`src/rtl/icache_2word_if.sv`:
```
// icache_2word_if: fetch-port and memory-port signals shared by the datapath, icache and memory controller
interface icache_2word_if #(parameter int WORD_W = 32);
  logic              imemREN;
  logic [WORD_W-1:0] imemaddr;
  logic              ihit;
  logic [WORD_W-1:0] imemload;
  logic              iREN;
  logic [WORD_W-1:0] iaddr;
  logic              iwait;
  logic [WORD_W-1:0] iload;
  modport master (output imemREN, imemaddr, iwait, iload, input ihit, imemload, iREN, iaddr);
  modport slave (input imemREN, imemaddr, iwait, iload, output ihit, imemload, iREN, iaddr);
endinterface

```
`src/rtl/icache_2word.sv`:
```
// icache_2word: direct-mapped read-only instruction cache with 2-word blocks and hit/miss counters
module icache_2word #(
  parameter int SETS   = 8,
  parameter int WORD_W = 32
) (
  input  logic          CLK,
  input  logic          nRST,
  input  logic          halt,
  icache_2word_if.slave ic,
  output logic [31:0]   hit_count,
  output logic [31:0]   miss_count
);
  localparam int IDX_W = $clog2(SETS);
  localparam int TAG_W = WORD_W - IDX_W - 3;
  typedef enum logic [1:0] {IDLE, FETCH0, FETCH1} state_t;
  state_t state, next_state;
  logic [SETS-1:0]   valid;
  logic [TAG_W-1:0]  tags  [SETS];
  logic [WORD_W-1:0] data0 [SETS];
  logic [WORD_W-1:0] data1 [SETS];
  logic [TAG_W-1:0]  req_tag, miss_tag;
  logic [IDX_W-1:0]  req_idx, miss_idx;
  logic              hit, miss, ack;
  assign req_tag = ic.imemaddr[WORD_W-1:IDX_W+3];
  assign req_idx = ic.imemaddr[IDX_W+2:3];
  assign hit  = ic.imemREN && state == IDLE && valid[req_idx] && tags[req_idx] == req_tag;
  assign miss = ic.imemREN && state == IDLE && !hit;
  assign ack  = state != IDLE && !ic.iwait;
  assign ic.ihit     = hit;
  assign ic.imemload = hit ? (ic.imemaddr[2] ? data1[req_idx] : data0[req_idx]) : '0;
  // fills run from the latched miss address so a redirect cannot disturb them
  assign ic.iREN  = state != IDLE;
  assign ic.iaddr = ic.iREN ? {miss_tag, miss_idx, state == FETCH1, 2'b00} : '0;
  always_comb begin
    next_state = state;
    if (state == IDLE) next_state = miss ? FETCH0 : IDLE;
    else if (ack) next_state = state == FETCH0 ? FETCH1 : IDLE;
  end
  always_ff @(posedge CLK, negedge nRST) begin
    if (!nRST) begin
      state      <= IDLE;
      valid      <= '0;
      miss_tag   <= '0;
      miss_idx   <= '0;
      hit_count  <= '0;
      miss_count <= '0;
    end else begin
      state <= next_state;
      if (miss) begin
        miss_tag <= req_tag;
        miss_idx <= req_idx;
      end
      if (state == FETCH0 && ack) valid[miss_idx] <= 1'b0;
      if (state == FETCH1 && ack) valid[miss_idx] <= 1'b1;
      if (hit && !halt) hit_count <= hit_count + 32'd1;
      if (miss && !halt) miss_count <= miss_count + 32'd1;
    end
  end
  always_ff @(posedge CLK) begin
    if (ack && state == FETCH0) data0[miss_idx] <= ic.iload;
    if (ack && state == FETCH1) begin
      data1[miss_idx] <= ic.iload;
      tags[miss_idx]  <= miss_tag;
    end
  end
endmodule
```
`src/flat_wrapper.sv`:
```
// flat-port wrapper written by rule: the top's interface ports become plain ports
module icache_2word_flat 
#(
  parameter int SETS   = 8,
  parameter int WORD_W = 32
)
  (CLK, nRST, halt, hit_count, miss_count, ic_imemREN, ic_imemaddr, ic_iwait, ic_iload, ic_ihit, ic_imemload, ic_iREN, ic_iaddr);
  icache_2word_if #(.WORD_W(WORD_W)) ic_i ();
  input  logic CLK;
  input  logic nRST;
  input  logic halt;
  output logic [31:0] hit_count;
  output logic [31:0] miss_count;
  input wire logic [$bits(ic_i.imemREN)-1:0] ic_imemREN;
  input wire logic [$bits(ic_i.imemaddr)-1:0] ic_imemaddr;
  input wire logic [$bits(ic_i.iwait)-1:0] ic_iwait;
  input wire logic [$bits(ic_i.iload)-1:0] ic_iload;
  output wire logic [$bits(ic_i.ihit)-1:0] ic_ihit;
  output wire logic [$bits(ic_i.imemload)-1:0] ic_imemload;
  output wire logic [$bits(ic_i.iREN)-1:0] ic_iREN;
  output wire logic [$bits(ic_i.iaddr)-1:0] ic_iaddr;
  assign ic_i.imemREN = ic_imemREN;
  assign ic_i.imemaddr = ic_imemaddr;
  assign ic_i.iwait = ic_iwait;
  assign ic_i.iload = ic_iload;
  assign ic_ihit = ic_i.ihit;
  assign ic_imemload = ic_i.imemload;
  assign ic_iREN = ic_i.iREN;
  assign ic_iaddr = ic_i.iaddr;
  icache_2word #(.SETS(SETS), .WORD_W(WORD_W)) u_core (.CLK(CLK), .nRST(nRST), .halt(halt), .ic(ic_i), .hit_count(hit_count), .miss_count(miss_count));
endmodule
```
`config.mk`:
```
export PLATFORM = asap7
export DESIGN_NAME = icache_2word_flat
export DESIGN_NICKNAME = d
export VERILOG_FILES = /design/src/rtl/icache_2word_if.sv /design/src/rtl/icache_2word.sv /design/src/flat_wrapper.sv
export SDC_FILE = /design/constraint.sdc
export NUM_CORES = 1
export LEC_CHECK = 0
export ABC_CLOCK_PERIOD_IN_PS = 2060
export BUFFER_PORTS_ARGS = -buffer_cell BUFx2_ASAP7_75t_R
export CAP_MARGIN = 0
export CORE_MARGIN = 2
export CORE_UTILIZATION = 45
export CORNER = WC
export DETAILED_ROUTE_END_ITERATION = 12
export PLACE_DENSITY_LB_ADDON = 0.08
export SLEW_MARGIN = 20
export SYNTH_ARGS = -nofsm -noshare
export SYNTH_HDL_FRONTEND = slang
export SYNTH_SLANG_ARGS = --single-unit
export TNS_END_PERCENT = 1
```
`constraint.sdc`:
```
# times in ps, capacitances in fF
create_clock -name CLK -period 2060 [get_ports CLK]
set_input_delay 309 -clock CLK [delete_from_list [all_inputs] [get_ports CLK]]
set_output_delay 309 -clock CLK [all_outputs]
set_load 0.5 [all_outputs]
```
* After elaboration in Yosys (flattened, before gate mapping)
Memory sizes are Yosys's and may differ from the RTL's.
Cells that the tools add are included.
** Storage, ports and cells
- Logic and storage cells :: 53
- Memories :: 3
- RAM bits :: 720
- Flip-flop bits (word level) :: 103
- Output and inout bits :: 130
- Input bits :: 69
** Cells by class
- $lt $le $gt $ge :: 3
- Equality and inequality tests :: 3
- Add/subtract/negate cells :: 2
- Bitwise logic cells :: 3
- Multiplexer cells :: 17
- Reduce and logical (&&, ||, !) cells :: 16
** Memory list
- u_core.data0 :: words 8, bits a word 32, rd ports 1, clocked after Yosys merged registers in 0, write ports 1, RTL line icache_2word.sv:19 : logic [WORD_W-1:0] data0 [SETS];
- u_core.data1 :: words 8, bits a word 32, rd ports 1, clocked after Yosys merged registers in 0, write ports 1, RTL line icache_2word.sv:20 : logic [WORD_W-1:0] data1 [SETS];
- u_core.tags :: words 8, bits a word 26, rd ports 1, clocked after Yosys merged registers in 0, write ports 1, RTL line icache_2word.sv:18 : logic [TAG_W-1:0] tags [SETS];
** Operator list (number)
- $mux W32 :: 3
- $add A32 B1 Y32 const B :: 2
- $eq A26 B26 Y1 :: 1
- $mux W8 :: 2
- $logic_and A1 B1 Y1 :: 10
- $and A8 B8 Y8 :: 1
- $lt A3 B4 Y1 const B :: 2
- $not A8 Y8 :: 1
- $or A8 B8 Y8 :: 1
- $mux W1 :: 7
- $mux W2 :: 3
- $reduce_bool A2 Y1 :: 2
- $bmux W1 S3 :: 1
- $demux W1 S3 :: 1
- $ge A3 B1 Y1 const B :: 1
- $logic_not A1 Y1 :: 3
- $eq A2 B1 Y1 const B :: 1
- $eq A2 B2 Y1 const B :: 1
- $logic_not A2 Y1 :: 1

* Logic depth before layout (Yosys ltp)
Gate-level depths: netlist of run 1.
- Word-level depth :: 9
- Gate-level depth with buffers :: 16
- Depth with buffers taken out :: 9

* Worst setup path after synthesis of run 1
No wires, ideal clock.
- Kind :: input to output
- Start point :: in ic_imemaddr[3]
- End point :: out ic_imemload[10]
- Arrival time :: 856.9 ps
- Stages on the path :: 12
- Data required time :: 1751.0 ps
- Slack :: 894.1 ps
- Path buffers :: 4
- Path through :: BUFx3 BUFx2 BUFx2 NAND2x1 OA211x2 OR3x1 XOR2x2 NOR3x1 AND5x1 AND4x1 BUFx2 OA21x2
** On the way
- Longest elaborated chain between the ends :: 5
- Elaborated cells on any way between the ends :: 10
- Classes of those cells :: eq/ne: 1; mux: 4; reduce/logical: 2; memory: 3
** RTL lines
- start, declared :: RTL line flat_wrapper.sv:15 : input wire logic [$bits(ic_i.imemaddr)-1:0] ic_imemaddr;
- branches (longest 4 deep; another with $mem_v2 Z8 W26)
- $mux W32 * :: RTL line icache_2word.sv:30 : assign ic.imemload = hit ? (ic.imemaddr[2] ? data1[req_idx] : data0[req_idx]) : '0;
- end, declared :: RTL line flat_wrapper.sv:19 : output wire logic [$bits(ic_i.imemload)-1:0] ic_imemload;
Every way passes the cells marked *. The select of a mux whose other input is x is not followed.

* Worst setup path after layout of run 1
- Start point :: in ic_imemaddr[5]
- End point :: out ic_imemload[26]
Same word-level chain as after synthesis.

==> impl_metrics.toml, run 1 <==
[timing]
slew_violations = 0
fin_crit_ps = 1504
setup_viol = 0
setup_slack_ps = 556
fin_tns_setup_ps = 0
finalCritPeriodShare_pct = 73.0
fmax_mhz = 665
relSlewSlack_pct = 17.3
hold_viol = 0
tightestPinTransition_ps = 265
rsz0062_at_grt = "no"
skew_ps = 18.4

[detailed_routing]
vias = 39100
drc_errors = 0
postRouteAntennaNets = 0
wl_m2_mm = 5.95
m4_length_mm = 1.02
viasPerCell = 7.91
finalWirelength_mm = 14.0
drt_iter0_drc = 940
wire_per_inst_um = 2.83
wl_m3_mm = 6.66
first_pass_iters = 4

[grt]
grt-ovfl-total = 0
grt_pass1_vias = 33500
grt_max_degree = 81
grt_pass1_wl_mm = 20.4
gr-usage-all-layers_pct = 10.3

[place]
io_buffers = 194
place.gp.congestion = 0.560
dp_hpwl_mm = 8.48
place_ws_ps = 569

[cells_and_area]
nets = 4643
layout-drive-gt1-share_pct = 27.0
seqCellArea_sq_um = 249
fillCellCount = 6632
diodes = 0
area_growth_pct = 5.70
multiInputGateArea_sq_um = 281
utilization_pct = 48.3

[power_and_ir_drop]
power.density_nw_per_um2 = 2650
ir_drop_v = 0.000916
p_leak_nw = 6860

[logic_synthesis]
netlist_area_sq_um = 576
synth_seq_cells = 823
synth-async-reset-ratio_pct = 12.5
synth_most_common_cell = "DFFHQNx1"
synthTopCellsByCount = "720 x DFFHQNx1, 579 x AO21x1, 512 x NAND2x1"
synth_area_leader_cell = "DFFHQNx1"
yosys_warnings = 1
synthFlopType = "DFFHQNx1"
synthCells = 4518
yosys-top-cells-area = "DFFHQNx1 36%, AO21x1 8.8%, NAND2x1 7.8%"
synth_top_area_share_pct = 36.4
yosysSeqAreaShare_pct = 43.2
syn_avg_cell_area_sq_um = 0.128
ys_types = 38

[setup_path]
crit_path_max_incr_delay_ps = 106
cp-end-kind = "output port"
critPathArrivalTime_ps = 1195
cp_slowest_cell = "AND2x2"
crit_top_cell = "BUFx3"
start_kind = "input port"
cp_max_fo = 33
reg2reg_slack_ps = 1167
crit_chain = "BUFx3, INVx3, AND2x2, OA211x2, OR4x1, XNOR2x2, AND3x1, AND5x1, AND4x1, BUFx3, OA21x2, BUFx2"
required_ps = 1751
critPathKind = "in2out"

[cts]
htreeDepth = 2
clk_pin_slew_ps = 22
cts.repair.resized = 0
cts_tree = "built"
post-cts-setup-buffers = 0
cts_hold_buf = 0
cts_made_buffers = 49
clk_latency_ps = 154
numClockSinks = 823
clockBufferDepth = 3
root_buffer = "BUFx8"

[floorplanning]
ios = 199
start_util_pct = 45.7
die_area_sq_um = 1580
core_area_sq_um = 1260
die_y_um = 39.8
rows = 131
fp.dieW_um = 39.8

[flow_run]
maxCapViolCount = 0

[outcome]
status = "completed"

[hold_path]
hp-class = "reg2reg"
==> final timing paths <==
check / from / end / cells past startpoint
max in group asynchronous: nRST / u_core.miss_tag[9] / 2
max reg2reg: u_core.state[1] / u_core.miss_tag[12] / 12
min in group asynchronous: nRST / u_core.hit_count[4] / 1
max: ic_imemaddr[5] / ic_imemload[26] / 12
min reg2reg: u_core.tags[6][10] / u_core.tags[6][10] / 1
min: u_core.tags[6][10] / u_core.tags[6][10] / 1
==> per-layer routing <==
metal / track usage, % / share of wire, % / vias up
M1: - / - / 15000
M2: 25.3 / 43 / 22300
M3: 20.7 / 48 / 1553
M4: 2.10 / 7.3 / 199
M5: 1.68 / 2.4 / 2
M6: 0 / 0 / 0
M7: 0 / 0 / -
==> state kept, by name, summed over array words and instances (netlist names) <==
register,flops
u_core.hit_count,32
u_core.data1,256
u_core.valid,8
u_core.data0,256
u_core.tags,208
u_core.miss_idx,3
u_core.miss_count,32
u_core.miss_tag,26
u_core.state,2
==> cell type report <==
class / count / share of cell area, %
multi-input cells: 2899 / 46.1
flip-flops and latches: 823 / 40.9
repair buffers: 273 / 3.77
clock buffers: 81 / 3.62
inverters: 423 / 3.06
well taps: 328 / 1.57
tie cells: 105 / 0.754
clock inverters: 11 / 0.227
==> cell usage in the layout, fill, tap and decap left out, drive strengths merged, types with 11 or more instances in the layout <==
cell type    n
DFFHQN     720
AO21       579
NAND2      512
NOR2       446
INV        432
BUF        354
OA211      319
OA21       241
AND2       204
OR3        166
AND3       104
DFFASRHQN  103
TIEHI      103
AOI21       61
XNOR2       57
OR4         43
OAI21       24
OR2         19
AO33        18
NOR3        17
AND4        16
AO211       13
OR5         13
AOI22       11
==> stage by stage <==
step | instances | hold WS, ps | area [sq um] | total power, W
floorplan | 4621 | 78.2 | 581 | 0.00125
global placement | 4840 | 80.3 | 584 | 0.00131
detailed placement | 4844 | 81.5 | 585 | 0.00131
CTS | 4936 | 81.6 | 608 | 0.00162
global route | 4943 | 82.3 | 609 | 0.00167
finish | 4943 | 80.6 | 609 | 0.00162
==> kinds of logic after synthesis <==
| family | after synthesis | share of synthesized area (%) |
|---|---|---|
| xor gates and xnor gates | 65 | 1.82 |
| other | 2 | 0.0152 |
| and+or+nand+nor | 1547 | 23.9 |
| AOI/OAI and AO/OA | 1287 | 23.0 |
| buffers and inverters | 794 | 8.02 |
| DFF | 823 | 43.2 |
==> where the power goes <==
part           internal [W]  total [W]  switching [W]
Combinational      0.000297   0.000507       0.000205
Clock              0.000179   0.000316       0.000136
Sequential         0.000673   0.000794       0.000118
Total               0.00115    0.00162       0.000459
==> critical path, delay by kind of cell <==
kind            cells  cell delay (ps)
xor+xnor            1               52
buf+inv             4              289
compound gates      2              160
simple gates        5              330
(Power assumes the default switching activity.)
==> inputs of run 2 (changes only) <==
--- a/config.mk
+++ b/config.mk
@@ -5,7 +5,7 @@
 export SDC_FILE = /design/constraint.sdc
 export NUM_CORES = 1
 export LEC_CHECK = 0
-export ABC_CLOCK_PERIOD_IN_PS = 2060
+export ABC_CLOCK_PERIOD_IN_PS = 1540
 export BUFFER_PORTS_ARGS = -buffer_cell BUFx2_ASAP7_75t_R
 export CAP_MARGIN = 0
 export CORE_MARGIN = 2
==> constraint.sdc (replaced) <==
# times in ps, capacitances in fF
create_clock -name CLK -period 1540 [get_ports CLK]
set_input_delay 231 -clock CLK [delete_from_list [all_inputs] [get_ports CLK]]
set_output_delay 231 -clock CLK [all_outputs]
set_load 0.5 [all_outputs]
==> run 2 against run 1 <==
- critical path type unchanged
- sequential cell count is the same
- non-clock buffer count grew 8
- count of clock-buffer cells in the layout grew 1
==> impl_metrics.toml, run 2 (synthesis gave the netlist of run 1 again) <==
[power_and_ir_drop]
p_leak_nw = 6850
p_sw_share_pct = 28.6
power_frac_seq_pct = 49.6
ir_drop_v = 0.00116
p_int_w = 0.00152
p_clk_share_pct = 18.8
power_frac_comb_pct = 31.6
power.density_nw_per_um2 = 3510
p_sw_w = 0.000613
p_total_w = 0.00214

[timing]
rsz0062_at_grt = "no"
fmax_mhz = 768
fin_crit_ps = 1303
skew_ps = 17.7
tightestPinTransition_ps = 266
finalCritPeriodShare_pct = 84.6
setup_viol = 0
setup_slack_ps = 237
fin_tns_setup_ps = 0
relSlewSlack_pct = 17.0
hold_viol = 0
slew_violations = 0

[detailed_routing]
drt_iter0_drc = 765
viasPerCell = 7.87
wire_per_inst_um = 2.82
wl_m2_mm = 5.93
wl_m3_mm = 6.63
finalWirelength_mm = 14.0
top_layer_used = "M5"
m4_length_mm = 1.02
vias = 39000
postRouteAntennaNets = 0
drc_errors = 0
first_pass_iters = 4

[setup_path]
critPathArrivalTime_ps = 1072
reg2reg_slack_ps = 665
cp_max_fo = 47
r2r-end = "u_core.miss_idx[2]"
r2r_start = "u_core.state[0]"
reg2reg_depth = 11
required_ps = 1309
critPathKind = "in2out"
start_kind = "input port"
cp-end-kind = "output port"

[cts]
cts.repair.resized = 0
htreeDepth = 2
cts_tree = "built"
clockBufferDepth = 3
cts_made_buffers = 49
cts_hold_buf = 0
clk_latency_ps = 154
root_buffer = "BUFx8"
clk_pin_slew_ps = 23
numClockSinks = 823
post-cts-setup-buffers = 0

[grt]
grt_max_degree = 92
grt-ovfl-total = 0
gr-usage-all-layers_pct = 10.2
grt_pass1_vias = 33300
grt_pass1_wl_mm = 20.2

[hold_path]
hp-class = "reg2reg"
min_to = "u_core.valid[5]"
hp-start = "u_core.valid[5]"
holdPathStages = 1

[cells_and_area]
diodes = 0
fillCellCount = 6675
area_growth_pct = 5.66
layout-drive-gt1-share_pct = 27.2
utilization_pct = 48.2
top_regs = "u_core.data0 (256), u_core.data1 (256), u_core.tags (208)"
nets = 4651
final_common_cell = "DFFHQNx1"
final_cell_mix = "720 x DFFHQNx1, 579 x AO21x1, 512 x NAND2x1"
design_area_sq_um = 609

[place]
place.gp.congestion = 0.570
dp_hpwl_mm = 8.48
place_ws_ps = 206
placed_cell_area_sq_um = 585
io_buffers = 194

[flow_run]
maxCapViolCount = 0

[floorplanning]
fp.dieW_um = 39.8
die_y_um = 39.8
die_area_sq_um = 1580
start_util_pct = 45.7
core_area_sq_um = 1260
rows = 131
ios = 199

[outcome]
status = "completed"
[run 2: per-layer routing]
metal,vias to the layer above,track usage [%]
M1,15000,-
M2,22100,24.8
M3,1638,20.7
M4,211,2.25
M5,0,1.82
M6,0,0
M7,-,0
[run 2: final cells by class]
cell class / count / area [sq um] / share of cell area (%)
clock inverters: 10 / 1.14 / 0.187
clock buffers: 82 / 20.7 / 3.40
tie cells: 105 / 4.59 / 0.754
repair buffers: 281 / 24.3 / 3.99
multi-input cells: 2899 / 281 / 46.2
well taps: 328 / 9.56 / 1.57
flip-flops and latches: 823 / 249 / 40.9
inverters: 423 / 18.6 / 3.06
[run 2: per-stage QoR]
stage               hold slack (ps)  instances
finish                         80.0       4951
global route                   79.9       4951
CTS                            81.1       4943
detailed placement             81.3       4851
global placement               80.8       4845
floorplan                      78.2       4621
[run 2: worst max-delay path by stage]
stage,cells past startpoint,from,slack [ps],endpoint
after CTS,12,ic_imemaddr[4],203,ic_imemload[27]
after detailed placement,12,ic_imemaddr[4],206,ic_imemload[27]
after global routing,13,ic_imemaddr[3],214,ic_imemload[23]
after global placement,12,ic_imemaddr[4],209,ic_imemload[27]
after floorplan,12,ic_imemaddr[3],530,ic_imemload[10]
final,13,ic_imemaddr[3],237,ic_imemload[23]
[run 2: power groups by stage]
stage	registers, W	clock network, W	logic [W]
after CTS	0.00106	0.000408	0.000677
after global routing	0.00107	0.000423	0.000716
final	0.00106	0.000403	0.000677
after global placement	0.00108	0	0.000669
after detailed placement	0.00108	0	0.000672
after floorplan	0.00105	0	0.000615
[run 2: worst max-delay path, stage by stage]
cell and delay (ps):
BUFx8 56, INVx2 28, BUFx2 100, AO211x2 71, OA211x2 53, OR3x1 37, AND4x1 47, AND4x1 46
AND5x1 63, AND4x1 134, BUFx2 91, OA21x2 44, BUFx2 26
==> inputs of run 3 (changes only) <==
--- a/config.mk
+++ b/config.mk
@@ -5,7 +5,8 @@
 export SDC_FILE = /design/constraint.sdc
 export NUM_CORES = 1
 export LEC_CHECK = 0
-export ABC_CLOCK_PERIOD_IN_PS = 1540
+export ABC_AREA = 1
+export ABC_CLOCK_PERIOD_IN_PS = 1310
 export BUFFER_PORTS_ARGS = -buffer_cell BUFx2_ASAP7_75t_R
 export CAP_MARGIN = 0
 export CORE_MARGIN = 2
==> constraint.sdc (replaced) <==
# times in ps, capacitances in fF
create_clock -name CLK -period 1310 [get_ports CLK]
set_input_delay 196.5 -clock CLK [delete_from_list [all_inputs] [get_ports CLK]]
set_output_delay 196.5 -clock CLK [all_outputs]
set_load 0.5 [all_outputs]
==> run 3 against run 2 <==
- the flow now finishes with violations (max-slew violations)
- worst hold slack worse by 18 ps
- clock skew grew 1.4 ps
- power rose by 16%
- global-route usage fell by 0.14 points
- area after synthesis grew 6.2%
- routed wire length up 3.1%
- utilization is 0.39 points lower
- first-iteration DRC count fell by 9.0%
- design area rose by 5.3%
- critical path type unchanged
- critical endpoint is now ic_imemload[1]
- highest routed layer unchanged
==> impl_metrics.toml, run 3 <==
[detailed_routing]
wire_per_inst_um = 2.75
postRouteAntennaNets = 0
vias = 41100
drt_iter0_drc = 696
finalWirelength_mm = 14.4
drc_errors = 0
viasPerCell = 7.86
first_pass_iters = 3

[cts]
clockBufferDepth = 3
cts_tree = "built"
htreeDepth = 2
clk_latency_ps = 157
clk_pin_slew_ps = 25
root_buffer = "BUFx8"
numClockSinks = 823
cts_made_buffers = 50
cts.repair.resized = 0
post-cts-setup-buffers = 0
cts_hold_buf = 0

[setup_path]
reg2reg_depth = 8
start_kind = "input port"
cp_max_fo = 123
reg2reg_slack_ps = 546
crit_top_cell = "NAND2x1"
required_ps = 1114
cp_slowest_cell = "NOR2x1"
cp-end-kind = "output port"
r2r_start = "u_core.miss_idx[1]"
critPathArrivalTime_ps = 1028
crit_chain = "BUFx8, INVx13, NAND2x1, AOI21x1, NAND2x1, AOI21x1, INVx1, NAND2x1, NOR2x1, NAND2x1, NOR2x1, NAND2x1, NOR2x1, BUFx6f, OA21x2, BUFx2"
r2r-end = "u_core.data0[3][26]"
critPathKind = "in2out"
crit_path_max_incr_delay_ps = 90

[power_and_ir_drop]
p_leak_nw = 7290
ir_drop_v = 0.00136
power.density_nw_per_um2 = 3880

[timing]
fin_crit_ps = 1225
fin_tns_setup_ps = 0
skew_ps = 19.1
finalCritPeriodShare_pct = 93.5
tightestPinTransition_ps = 391
hold_viol = 0
setup_viol = 0
rsz0062_at_grt = "no"
setup_slack_ps = 85.1
relSlewSlack_pct = -22.2
fmax_mhz = 816
slew_violations = 48

[flow_run]
maxCapViolCount = 0

[cells_and_area]
nets = 4923
final_cell_mix = "720 x DFFHQNx1, 699 x AO21x1, 655 x NOR2x1"
final_common_cell = "DFFHQNx1"
area_growth_pct = 4.82
multiInputGateArea_sq_um = 319
top_regs = "u_core.data0 (256), u_core.data1 (256), u_core.tags (208)"
diodes = 0
fillCellCount = 7243
seqCellArea_sq_um = 249
layout-drive-gt1-share_pct = 23.0

[outcome]
status = "complete, but fails checks"
violations = "max-slew violations"

[logic_synthesis]
yosys-top-cells-area = "DFFHQNx1 34%, OA21x2 10%, AO21x1 10%"
synthFlopType = "DFFHQNx1"
synthCells = 4815
synth_area_leader_cell = "DFFHQNx1"
netlist_area_sq_um = 612
ys_types = 36
synth_top_area_share_pct = 34.3
synth-async-reset-ratio_pct = 12.5
syn_avg_cell_area_sq_um = 0.127
synthTopCellsByCount = "720 x DFFHQNx1, 699 x AO21x1, 655 x NOR2x1"
synth_most_common_cell = "DFFHQNx1"
yosys_warnings = 1
yosysSeqAreaShare_pct = 40.7
synth_seq_cells = 823

[floorplanning]
die_area_sq_um = 1670
start_util_pct = 45.6
die_y_um = 40.9
core_area_sq_um = 1340
ios = 199
fp.dieW_um = 40.9
rows = 135

[grt]
grt-ovfl-total = 0
grt_pass1_wl_mm = 21.4
grt_pass1_vias = 36100
gr-usage-all-layers_pct = 10.1
grt_max_degree = 124

[place]
io_buffers = 194
place.gp.congestion = 0.562
place_ws_ps = 166
dp_hpwl_mm = 8.36

[hold_path]
hp-class = "in2async"
[run 3: worst max-delay path, delay by kind of cell]
kind,cells,cell delay (ps)
AND/OR/NAND/NOR,8,297
buffers and inverters,5,277
AO/OA/AOI/OAI,3,124
[run 3: final cells by class]
class                      instances  share of cell area, %
multi-input combinational       3299                   49.7
sequential                       823                   38.8
timing repair buffer             274                   3.69
clock buffer                      78                   3.12
inverter                         301                   2.13
tap                              338                   1.54
tie                              105                  0.716
clock inverter                    16                  0.268
[run 3: logic make-up after synthesis]
family	share of synthesized area, %
AO/OA/AOI/OAI	28.7
XOR/XNOR	1.31
buffers and inverters	7.17
flip-flops	40.7
other	0.0143
AND/OR/NAND/NOR	22.1
[run 3: through the flow]
stage          util (%)  total power (W)  area, sq um  std cells  hold WS (ps)
2_1_floorplan         -          0.00194          616       4918          79.3
3_3_place_gp       46.1          0.00203          618       5134          81.2
3_5_place_dp       46.1          0.00203          618       5134          82.4
4_1_cts            47.7          0.00250          640       5228          54.4
5_1_grt            47.8          0.00258          641       5234          52.1
6_report           47.8          0.00249          641       5234          61.8
[run 3: how the worst max path moves through the flow]
stage | from | endpoint | slack [ps] | cells past startpoint
after floorplan | ic_imemaddr[4] | ic_imemload[10] | 465 | 14
after global placement | ic_imemaddr[4] | ic_imemload[1] | 161 | 17
after detailed placement | ic_imemaddr[4] | ic_imemload[1] | 166 | 16
after CTS | ic_imemaddr[4] | ic_imemload[1] | 162 | 17
after global routing | ic_imemaddr[4] | ic_imemload[1] | 116 | 16
final | ic_imemaddr[4] | ic_imemload[1] | 85 | 16
[run 3: power by group]
part           internal, W  total [W]  switching, W
clock             0.000255   0.000473      0.000217
sequential         0.00104    0.00121      0.000172
combinational     0.000439   0.000802      0.000359
[run 3: per-layer routing]
| layer | up-vias | routed length (um) | track usage [%] |
|---|---|---|---|
| M7 | - | 0 | 0 |
| M6 | 0 | 0 | 0 |
| M5 | 0 | 243 | 1.19 |
| M4 | 200 | 949 | 1.72 |
| M3 | 1600 | 6820 | 20.3 |
| M2 | 23500 | 6380 | 25.7 |
| M1 | 15800 | - | - |
